===== src/rtl/keypad_pkg.sv =====
// keypad_pkg: key map, scan-result type and idle constant shared by the keypad scanner.
package keypad_pkg;

    typedef struct packed {
        logic       hit;
        logic [3:0] code;
    } scan_t;

    localparam scan_t NO_KEY = '{hit: 1'b0, code: 4'h0};

    // Indexed {row, col}
    localparam logic [3:0] KEYMAP [16] = '{
        4'h1, 4'h2, 4'h3, 4'hA,
        4'h4, 4'h5, 4'h6, 4'hB,
        4'h7, 4'h8, 4'h9, 4'hC,
        4'h0, 4'hF, 4'hE, 4'hD
    };

endpackage


===== src/rtl/keypad_debounce.sv =====
// keypad_debounce: commits a scan result after DEBOUNCE_SCANS identical scans and pulses keyEvent on new keys.
module keypad_debounce import keypad_pkg::*; #(
    parameter int DEBOUNCE_SCANS = 4
) (
    input  logic       clk,
    input  logic       rst,
    input  logic       strobe,
    input  scan_t      result,
    output logic [3:0] keyValue,
    output logic       keyPressed,
    output logic       keyEvent
);

    localparam int SW = $clog2(DEBOUNCE_SCANS + 1);

    scan_t         cand;
    logic [SW-1:0] stable, stable_next;
    logic          commit, fresh;

    always_comb begin
        stable_next = (result == cand) ? ((stable == SW'(DEBOUNCE_SCANS)) ? stable : stable + 1'b1) : SW'(1);
        commit      = strobe && stable_next == SW'(DEBOUNCE_SCANS);
        fresh       = result.hit && (result.code != keyValue || !keyPressed);
    end

    // A saturated counter re-commits every scan; that is idempotent for a held key or idle.
    always_ff @(posedge clk) begin
        if (rst) begin
            cand       <= NO_KEY;
            stable     <= '0;
            keyValue   <= 4'h0;
            keyPressed <= 1'b0;
            keyEvent   <= 1'b0;
        end else begin
            keyEvent <= commit && fresh;
            if (strobe) begin
                cand   <= result;
                stable <= stable_next;
            end
            if (commit) begin
                if (result.hit) keyValue <= result.code;
                keyPressed <= result.hit;
            end
        end
    end

endmodule


===== src/rtl/keypad_scanner.sv =====
// keypad_scanner: 4x4 matrix keypad column scanner with row synchronizer, first-hit accumulator and debounce.
// Define KEYPAD_GHOST_REJECT_EN to discard scans that see two or more pressed keys.
module keypad_scanner import keypad_pkg::*; #(
    parameter int SCAN_DIV       = 50000,
    parameter int DEBOUNCE_SCANS = 4
) (
    input  logic       clk,
    input  logic       rst,
    output logic [3:0] col,
    input  logic [3:0] row,
    output logic [3:0] keyValue,
    output logic       keyPressed,
    output logic       keyEvent
);

    localparam int DW = $clog2(SCAN_DIV);

    logic [3:0]    row_s1, row_s2, act;
    logic [DW-1:0] dwell;
    logic [1:0]    c, r_lo;
    logic          sample, wrap, strobe;
    scan_t         acc, acc_next;

    always_comb begin
        act      = ~row_s2;
        sample   = dwell == DW'(SCAN_DIV - 1);
        wrap     = sample && c == 2'd3;
        r_lo     = act[0] ? 2'd0 : act[1] ? 2'd1 : act[2] ? 2'd2 : 2'd3;
        acc_next = (!acc.hit && |act) ? scan_t'{hit: 1'b1, code: KEYMAP[{r_lo, c}]} : acc;
        col      = ~(4'b0001 << c);
    end

    always_ff @(posedge clk) begin
        if (rst) begin
            row_s1 <= 4'hF;
            row_s2 <= 4'hF;
            dwell  <= '0;
            c      <= 2'd0;
            acc    <= NO_KEY;
        end else begin
            row_s1 <= row;
            row_s2 <= row_s1;
            dwell  <= sample ? '0 : dwell + 1'b1;
            if (sample) begin
                c   <= c + 2'd1;
                acc <= wrap ? NO_KEY : acc_next;
            end
        end
    end

`ifdef KEYPAD_GHOST_REJECT_EN
    logic multi, multi_next;

    assign multi_next = multi || (acc.hit && |act) || (act & (act - 4'd1)) != 4'd0;
    assign strobe     = wrap && !multi_next;

    always_ff @(posedge clk) begin
        if (rst || wrap) multi <= 1'b0;
        else if (sample) multi <= multi_next;
    end
`else
    assign strobe = wrap;
`endif

    keypad_debounce #(.DEBOUNCE_SCANS(DEBOUNCE_SCANS)) u_debounce (
        .clk       (clk),
        .rst       (rst),
        .strobe    (strobe),
        .result    (acc_next),
        .keyValue  (keyValue),
        .keyPressed(keyPressed),
        .keyEvent  (keyEvent)
    );

endmodule


===== config.mk =====
export PLATFORM = asap7
export DESIGN_NAME = keypad_scanner
export DESIGN_NICKNAME = d
export VERILOG_FILES = /design/src/rtl/keypad_pkg.sv /design/src/rtl/keypad_debounce.sv /design/src/rtl/keypad_scanner.sv
export SDC_FILE = /design/constraint.sdc
export NUM_CORES = 1
export LEC_CHECK = 0
export BUFFER_PORTS_ARGS = -buffer_cell BUFx2_ASAP7_75t_R
export CORE_ASPECT_RATIO = 1.75
export CORE_UTILIZATION = 60
export CORNER = TC
export DETAILED_ROUTE_END_ITERATION = 8
export GPL_TIMING_DRIVEN = 0
export HOLD_SLACK_MARGIN = 15.0
export PLACE_DENSITY = 0.81
export SYNTH_ARGS = -nofsm -noshare
export SYNTH_HDL_FRONTEND = slang
export SYNTH_SLANG_ARGS = --single-unit
export TNS_END_PERCENT = 50

===== constraint.sdc =====
# times in ps, capacitances in fF
create_clock -name clk -period 820 [get_ports clk]
set_clock_uncertainty 5 [all_clocks]
set_input_delay 164 -clock clk [delete_from_list [all_inputs] [get_ports clk]]
set_output_delay 164 -clock clk [all_outputs]
set_load 2 [all_outputs]

==> results.yml, run 1 <==
cells_and_area:
  postLayoutCellArea_um2: 37.3
  fillers: 299
  final_common_cell: "DFFHQNx1"
  mostFrequentLayoutCells: "DFFHQNx1, BUFx2, NAND2x1"
  area_growth_pct: 12.6
  drive_gt1_share_pct: 28.5
  fin_nets: 279
  layoutNonFillerInstCount: 346
  diodes: 0
  seqCellArea_um2: 13.1
  multi_input_area_um2: 18.0
synthesis:
  ys_ff_latch: 45
  synth.distinct_cells: 31
  synth_top_area_cell: "DFFHQNx1"
  synth-seq-area-share_pct: 39.7
  synth_top_area_share_pct: 39.7
  syn_avg_cell_area_um2: 0.132
  yosysWarnings: 1
  syn_nets: 257
  syn_inst: 251
  netlist_area_um2: 33.1
  synth_area_leaders: "DFFHQNx1, NAND2x1, AND3x1"
drt:
  first_pass_iters: 2
  dr_total_vias: 2136
  drt_iter0_drc: 23
  drcViolationCount: 0
  final_antenna_net_count: 0
  drt-vias-per-instance: 6.17
  drt_wl_total_um: 517
  avgRoutedWirePerCell_um: 1.49
floorplan:
  coreArea_um2: 54.1
  io_pins: 16
  initial_core_util_pct: 61.2
  dieArea_um2: 90.0
  fp.dieH_um: 11.8
  die_width_um: 7.61
  num_rows: 36
power_and_ir_drop:
  cellPowerDensity_nw_per_um2: 3260
  comb_power_share_pct: 10.8
  switching_share_pct: 24.7
  leakagePower_nw: 32.5
  p_sw_mw: 0.0300
  p_int_mw: 0.0916
  clock_power_share_pct: 35.0
  seqPwrFrac_pct: 54.2
  ir_drop_uv: 2230
clock_network:
  cts_sinks: 45
  cts_tree: "built"
  cts.htree.levels: 2
  cts_setup_buffers: 0
  max-clock-path-buffers: 2
  ctsResizeCount: 0
  ctsHoldBuffers: 0
  cts_buffers: 5
  insertion_delay_ps: 57
  cts_root_buffer: "BUFx2"
  clk_pin_slew_ps: 42
sta:
  rsz0062_at_grt: "no"
  tightest_slew_ps: 64.2
  final_hold_viol_count: 0
  fmax_mhz: 2430
  finalCritPeriodShare_pct: 50.2
  period_needed_ps: 412
  timing.setup.tns_ps: 0
  setup_viol: 0
  slew_headroom_pct: 79.9
  final_max_slew_viol_count: 0
  holdWs_ps: 35.2
grt:
  grt_max_degree: 15
  grt-ovfl-total: 0
  grtUsageTotal_pct: 7.48
  grt_pass1_vias: 2064
  grt_pass1_wl_um: 866
setup_path:
  cp_max_fo: 10
  endpoint_kind: "output port"
  start_kind: "flop"
  arrival_ps: 243
  path_class: "reg -> out"
  critical_path_required_ps: 651
place:
  dp_hpwl_um: 407
  routabilityCongestion: 0.524
  dp.cells: 338
  io_buffers: 15
  dpl-instance-area_um2: 36.3
outcome:
  status: "completed"
flow_run:
  maxCapViolCount: 0
hold_path:
  hp-class: "reg -> reg"
[area by class of cell]
| cell class | count | share of cell area [%] |
|---|---|---|
| Multi-Input combinational cell | 169 | 48.2 |
| Sequential cell | 45 | 35.2 |
| Tap cell | 72 | 5.63 |
| Inverter | 26 | 3.09 |
| Timing Repair Buffer | 15 | 2.93 |
| Clock buffer | 7 | 2.46 |
| Buffer | 11 | 2.23 |
| Clock inverter | 1 | 0.196 |
[per-stage QoR]
step / setup WS [ps] / util [%] / power [mW]
after floorplan: 450 / - / 0.0801
after global placement: 432 / 67.1 / 0.0819
after detailed placement: 431 / 67.1 / 0.0820
after CTS: 406 / 68.9 / 0.122
after global routing: 391 / 68.9 / 0.125
final: 408 / 68.9 / 0.122
[cells by family (layout without fill, tap and decap cells)]
| group | Yosys count | count (layout) | synth area share [%] |
|---|---|---|---|
| compound gates | 46 | 46 | 17.1 |
| flops | 45 | 45 | 39.7 |
| xor+xnor | 12 | 12 | 5.82 |
| buf+inv | 37 | 60 | 5.99 |
| simple gates | 111 | 111 | 31.5 |
[Yosys cell counts]
cell type and number:
OA211x2 5, OR2x2 19, OA22x2 1, AO21x1 14, OR4x2 1, BUFx3 2
NOR3x1 2, AND3x1 19, AOI211x1 1, AND2x2 2, AOI21x1 1, AO221x1 1
OAI22x1 9, NAND2x1 29, BUFx2 9, XNOR2x2 6, NOR2x1 10, INVx1 25
OR3x1 11, OAI21x1 10, OR4x1 11, AND2x4 1, OA31x2 1, AO32x1 1
AO211x2 1, XOR2x2 6, DFFHQNx1 45, NAND3x1 3, OR5x1 3, AOI221x1 1
INVx2 1
[power by group through the flow]
stage	sequential (mW)	combinational, mW	clock [mW]
floorplan	0.0689	0.0113	0
global placement	0.0689	0.0130	0
detailed placement	0.0690	0.0130	0
CTS	0.0660	0.0131	0.0428
global route	0.0661	0.0137	0.0449
finish	0.0660	0.0131	0.0426
[per-layer routing]
metal	vias up	wire length (µm)	share of wire, %	global-route usage (%)
M4	24	19	3.7	1.78
M7	-	0	0	0
M1	897	-	-	-
M6	0	0	0	0
M5	0	21	4.1	3.29
M3	70	299	58	17.7
M2	1145	177	34	13.2
[registers in the layout, indices dropped and copies added (netlist names)]
name	flops
acc	5
u_debounce.cand	5
c	2
row_s1	4
dwell	16
u_debounce.keyPressed	1
u_debounce.keyValue	4
u_debounce.keyEvent	1
u_debounce.stable	3
row_s2	4
[critical path, stage by stage, from the launching register on]
cell and delay, ps:
DFFHQNx1 66, BUFx2 40, NOR2x1 31, INVx1 22
BUFx2 25
[worst paths after layout]
path | endpoint | slack [ps] | cells after the start | start
max reg2reg | dwell[15] | 423 | 7 | dwell[0]
max | col[3] | 408 | 4 | c[1]
min | row_s2[3] | 35 | 1 | row_s1[3]
min reg2reg | row_s2[3] | 35 | 1 | row_s1[3]
Power figures use the tool's default switching activity.
==> run 2, diff against run 1 <==
ABC_AREA = 1   (was unset)
CORE_UTILIZATION = 54   (was 60)
PLACE_DENSITY = 0.77   (was 0.81)
clock period = 370 ps   (was 820 ps; I/O delays follow)
==> run 2 against run 1 <==
Global-route usage fell by 0.60 points. Area after synthesis rose by 3.3%. Register-to-register slack got worse by 410 ps. Final cell count rose by 7.8%. Flip-flop and latch count did not move. Count of clock-buffer cells in the layout did not move. Wire length rose by 0.39%.
==> results.yml, run 2 <==
sta:
  finalCritPeriodShare_pct: 97.3
  final_hold_viol_count: 0
  tightest_slew_ps: 67.5
  fmax_mhz: 2780
  period_needed_ps: 360
  fin_ws_ps: 9.88
  slew_headroom_pct: 78.9
  final_max_slew_viol_count: 0
  setup_viol: 0
  holdWs_ps: 26.0
clock_network:
  cts_root_buffer: "BUFx2"
  clk_pin_slew_ps: 43
  ctsHoldBuffers: 0
  cts_tree: "built"
  cts_buffers: 5
  cts.htree.levels: 2
  insertion_delay_ps: 57
  cts_sinks: 45
  max-clock-path-buffers: 2
grt:
  grt_pass1_vias: 2101
  grt-ovfl-total: 0
  grt_pass1_wl_um: 873
  grt_max_degree: 15
  grtUsageTotal_pct: 6.87
floorplan:
  io_pins: 16
  fp.dieH_um: 12.5
  initial_core_util_pct: 56.1
  die_width_um: 8.01
  num_rows: 38
  coreArea_um2: 60.9
  dieArea_um2: 100
cells_and_area:
  mostFrequentLayoutCells: "DFFHQNx1, INVx1, NAND2x1"
  fin_nets: 302
  largest_reg_flops: 16
  final_common_cell: "DFFHQNx1"
  area_growth_pct: 13.9
  diodes: 0
  largest-register: "dwell"
  reg_top3: "dwell (16), acc (5), u_debounce.cand (5)"
  drive_gt1_share_pct: 26.3
drt:
  drcViolationCount: 0
  routed.top_layer: "M5"
  dr_total_vias: 2119
  drt-vias-per-instance: 5.68
  avgRoutedWirePerCell_um: 1.39
  routed-wl-m4_um: 17
  drt_iter0_drc: 14
  wl_m2_um: 172
  first_pass_iters: 2
  final_antenna_net_count: 0
  drt_wl_total_um: 519
  route.m3.wl_um: 307
hold_path:
  min_to: "row_s1[1]"
  hp-class: "in -> reg"
  hold_path.startpoint: "row[1]"
  min_path_cells: 2
setup_path:
  reg2regPathDepth: 10
  arrival_ps: 404
  r2r-start: "dwell[0]"
  cp_max_fo: 6
  endpoint_kind: "flop"
  start_kind: "flop"
  path_class: "reg -> reg"
  reg2reg_slack_ps: 10
  r2r-end: "dwell[15]"
  critical_path_required_ps: 414
power_and_ir_drop:
  leakagePower_nw: 33.8
  ir_drop_uv: 2130
  p_sw_mw: 0.0679
  cellPowerDensity_nw_per_um2: 6930
  power.total_mw: 0.269
  p_int_mw: 0.202
  seqPwrFrac_pct: 54.0
  comb_power_share_pct: 11.0
  clock_power_share_pct: 35.1
  switching_share_pct: 25.2
synthesis:
  syn_inst: 270
  syn_nets: 276
  synth.distinct_cells: 29
  yosysWarnings: 1
  synth_top_area_cell: "DFFHQNx1"
  ys_ff_latch: 45
  synth-async-reset-ratio_pct: 0
  synth_common_cells: "DFFHQNx1, INVx1, NAND2x1, NOR2x1"
  synthFlopType: "DFFHQNx1"
  synth_area_leaders: "DFFHQNx1, NAND2x1, NOR2x1"
  synth-seq-area-share_pct: 38.4
  netlist_area_um2: 34.2
  synth_top_area_share_pct: 38.4
  yosysMostFrequentCell: "DFFHQNx1"
  syn_avg_cell_area_um2: 0.127
place:
  routabilityCongestion: 0.541
  dp_hpwl_um: 415
  io_buffers: 14
  place_ws_ps: -8.48
flow_run:
  maxCapViolCount: 0
outcome:
  status: "completed"
## run 2: worst max path at each step
stage	startpoint	end	slack (ps)
floorplan	row_s2[0]	u_debounce.keyValue[0]	19
global placement	row_s2[0]	u_debounce.keyValue[3]	-6
detailed placement	row_s2[0]	u_debounce.keyValue[2]	-8
CTS	dwell[0]	dwell[15]	3
global route	dwell[0]	dwell[15]	-0.8
finish	dwell[0]	dwell[15]	10
## run 2: cell type report
cell class | count | area, µm²
Inverter | 41 | 1.85
Clock buffer | 7 | 0.919
Timing Repair Buffer | 19 | 1.52
Buffer | 5 | 0.379
Multi-Input combinational cell | 179 | 18.8
Fill cell | 350 | 22.0
Tap cell | 76 | 2.22
Sequential cell | 45 | 13.1
Clock inverter | 1 | 0.0729
## run 2: worst max-delay path: stages (launching register included)
cell	delay [ps]
DFFHQNx1	68
NOR2x1	21
NAND2x1	19
NOR2x1	28
AND3x1	37
NAND2x1	22
NOR2x1	25
AND3x2	43
AND3x1	39
AND2x2	25
OA21x2	20
## run 2: what timing repair did
action	in CTS	in global routing
endpoints found under the setup margin	4	5
resized for setup	0	1
setup buffers	1	4
pin swaps	1	1
## run 2: layer usage
layer	up-vias	track usage [%]
M5	0	3.03
M1	917	-
M6	0	0
M4	18	1.78
M2	1131	11.7
M7	-	0
M3	53	16.7
## run 2: cells by family (layout without fill, tap and decap cells)
kind of cell | after synthesis | count (layout) | synth area share (%)
and+or+nand+nor | 114 | 114 | 32.1
AOI/OAI and AO/OA | 56 | 56 | 18.7
buffers and inverters | 46 | 73 | 6.53
DFF | 45 | 45 | 38.4
xor gates and xnor gates | 9 | 9 | 4.22
## run 2: through the flow
step	utilization [%]	cell area [µm²]	TNS [ps]	instances
floorplan	-	34.2	0	270
global placement	61.4	37.4	-21.0	360
detailed placement	61.4	37.4	-32.4	360
CTS	63.3	38.5	0	369
global route	63.9	38.9	-0.801	373
finish	63.9	38.9	0	373
## run 2: power by group through the flow
| stage | clock, mW | combinational, mW | sequential, mW |
|---|---|---|---|
| global placement | 0 | 0.0285 | 0.152 |
| floorplan | 0 | 0.0253 | 0.152 |
| global route | 0.100 | 0.0313 | 0.146 |
| detailed placement | 0 | 0.0287 | 0.152 |
| CTS | 0.0958 | 0.0297 | 0.146 |
| finish | 0.0945 | 0.0295 | 0.146 |
==> run 3, diff against run 2 <==
CTS_BUF_LIST = BUFx8_ASAP7_75t_R BUFx16f_ASAP7_75t_R   (was unset)
GPL_ROUTABILITY_DRIVEN = 0   (was unset)
==> run 3 against run 2 <==
Final cell count shrank 0.54%. Cell area grew 0.71%. Die area is the same. Count of clock-buffer cells in the layout is the same. Combinational power grew 3%. Via count is the same. Largest cell class unchanged.
==> results.yml, run 3 (synthesis results as in run 2) <==
sta:
  timing.setup.tns_ps: 0
  setup_viol: 0
  slew_headroom_pct: 78.5
  final_max_slew_viol_count: 0
  tightest_slew_ps: 68.8
  period_needed_ps: 358
  rsz0062_at_grt: "no"
  holdWs_ps: 39.4
  final_hold_viol_count: 0
  finalCritPeriodShare_pct: 96.7
  fmax_mhz: 2790
clock_network:
  cts_buffers: 5
  ctsHoldBuffers: 0
  clk_pin_slew_ps: 18
  cts_tree: "built"
  cts.htree.levels: 2
  max-clock-path-buffers: 2
  cts_root_buffer: "BUFx8"
  cts_sinks: 45
  insertion_delay_ps: 49
grt:
  grtUsageTotal_pct: 7.01
  grt_pass1_wl_um: 881
  grt_max_degree: 15
  grt_pass1_vias: 2130
  grt-ovfl-total: 0
floorplan:
  coreArea_um2: 60.9
  num_rows: 38
  fp.dieH_um: 12.5
  initial_core_util_pct: 56.1
  die_width_um: 8.01
  dieArea_um2: 100
  io_pins: 16
cells_and_area:
  final_common_cell: "DFFHQNx1"
  largest_reg_flops: 16
  reg_top3: "dwell (16), acc (5), u_debounce.cand (5)"
  mostFrequentLayoutCells: "DFFHQNx1, INVx1, NAND2x1"
  diodes: 0
  largest-register: "dwell"
  drive_gt1_share_pct: 25.8
  postLayoutCoreUtil_pct: 64.3
  area_growth_pct: 14.7
  fin_nets: 300
  layoutNonFillerInstCount: 371
  postLayoutCellArea_um2: 39.2
  fillers: 337
drt:
  drcViolationCount: 0
  drt_iter0_drc: 22
  wl_m2_um: 169
  drt-vias-per-instance: 5.71
  first_pass_iters: 3
  route.m3.wl_um: 305
  avgRoutedWirePerCell_um: 1.39
  dr_total_vias: 2119
  final_antenna_net_count: 0
  routed-wl-m4_um: 16
  drt_wl_total_um: 515
hold_path:
  hold_path.startpoint: "row_s1[3]"
  min_to: "row_s2[3]"
  min_path_cells: 1
  hp-class: "reg -> reg"
setup_path:
  r2r-start: "dwell[0]"
  crit_path_start: "dwell[0]"
  start_kind: "flop"
  arrival_ps: 397
  path_class: "reg -> reg"
  endpoint_kind: "flop"
  reg2reg_slack_ps: 12
  critical_path_required_ps: 409
  cp_max_fo: 10
  r2r-end: "u_debounce.keyValue[2]"
  reg2regPathDepth: 11
power_and_ir_drop:
  ir_drop_uv: 2110
  leakagePower_nw: 34.0
  p_int_mw: 0.232
  cellPowerDensity_nw_per_um2: 7690
  p_sw_mw: 0.0696
  clock_power_share_pct: 41.1
  seqPwrFrac_pct: 48.8
  switching_share_pct: 23.1
  comb_power_share_pct: 10.0
flow_run:
  maxCapViolCount: 0
outcome:
  status: "completed"
place:
  dp.cells: 360
  dp_hpwl_um: 415
  io_buffers: 14
  dpl-instance-area_um2: 37.4
==> run 3: power by group through the flow <==
| stage | Combinational, mW | Clock (mW) | Sequential (mW) |
|---|---|---|---|
| 6_report | 0.0303 | 0.124 | 0.147 |
| 5_1_grt | 0.0320 | 0.130 | 0.147 |
| 4_1_cts | 0.0306 | 0.126 | 0.147 |
| 3_5_place_dp | 0.0287 | 0 | 0.152 |
| 3_3_place_gp | 0.0285 | 0 | 0.152 |
| 2_1_floorplan | 0.0253 | 0 | 0.152 |
==> run 3: worst max-delay path, cell delays in order (launching register included) <==
cell	delay (ps)
DFFHQNx1	62
NOR2x1	22
NAND2x1	23
NOR2x1	28
AND2x2	30
AND2x4	25
NAND2x1	26
NOR2x1	23
AND2x2	29
NAND3x2	34
AND2x2	33
NOR2x2	11
==> run 3: how the worst max path moves through the flow <==
| stage | endpoint | depth (start not counted) |
|---|---|---|
| 2_1_floorplan | u_debounce.keyValue[0] | 12 |
| 3_3_place_gp | u_debounce.keyValue[3] | 12 |
| 3_5_place_dp | u_debounce.keyValue[2] | 12 |
| 4_1_cts | dwell[15] | 10 |
| 5_1_grt | u_debounce.keyValue[3] | 11 |
| 6_report | u_debounce.keyValue[2] | 11 |
==> run 3: through the flow <==
| step | power (mW) | setup slack [ps] |
|---|---|---|
| 2_1_floorplan | 0.177 | 19.2 |
| 4_1_cts | 0.304 | 6.95 |
| 6_report | 0.301 | 12.1 |
| 5_1_grt | 0.309 | 0.617 |
| 3_5_place_dp | 0.181 | -8.48 |
| 3_3_place_gp | 0.181 | -5.77 |
==> run 3: cell type report <==
type / count / area, µm² / area share, %
multi-input combinational: 179 / 18.8 / 48.1
inverter: 41 / 1.85 / 4.72
tap: 76 / 2.22 / 5.65
clock buffer: 7 / 1.37 / 3.50
timing repair buffer: 17 / 1.34 / 3.42
sequential: 45 / 13.1 / 33.5
clock inverter: 1 / 0.0729 / 0.186
buffer: 5 / 0.379 / 0.967
==> run 3: routing by layer <==
layer	share of wire [%]	track usage [%]	vias up
M1	-	-	913
M2	33	11.6	1132
M3	59	16.9	53
M4	3.1	1.90	21
M5	4.7	3.54	0
M6	0	0	0
M7	0	0	-
==> run 3: what timing repair did <==
action | in CTS | in global routing
pin swaps | 1 | 0
resized for setup | 0 | 1
gates cloned | 0 | 0
endpoints found under the setup margin | 4 | 1
setup buffers | 3 | 0
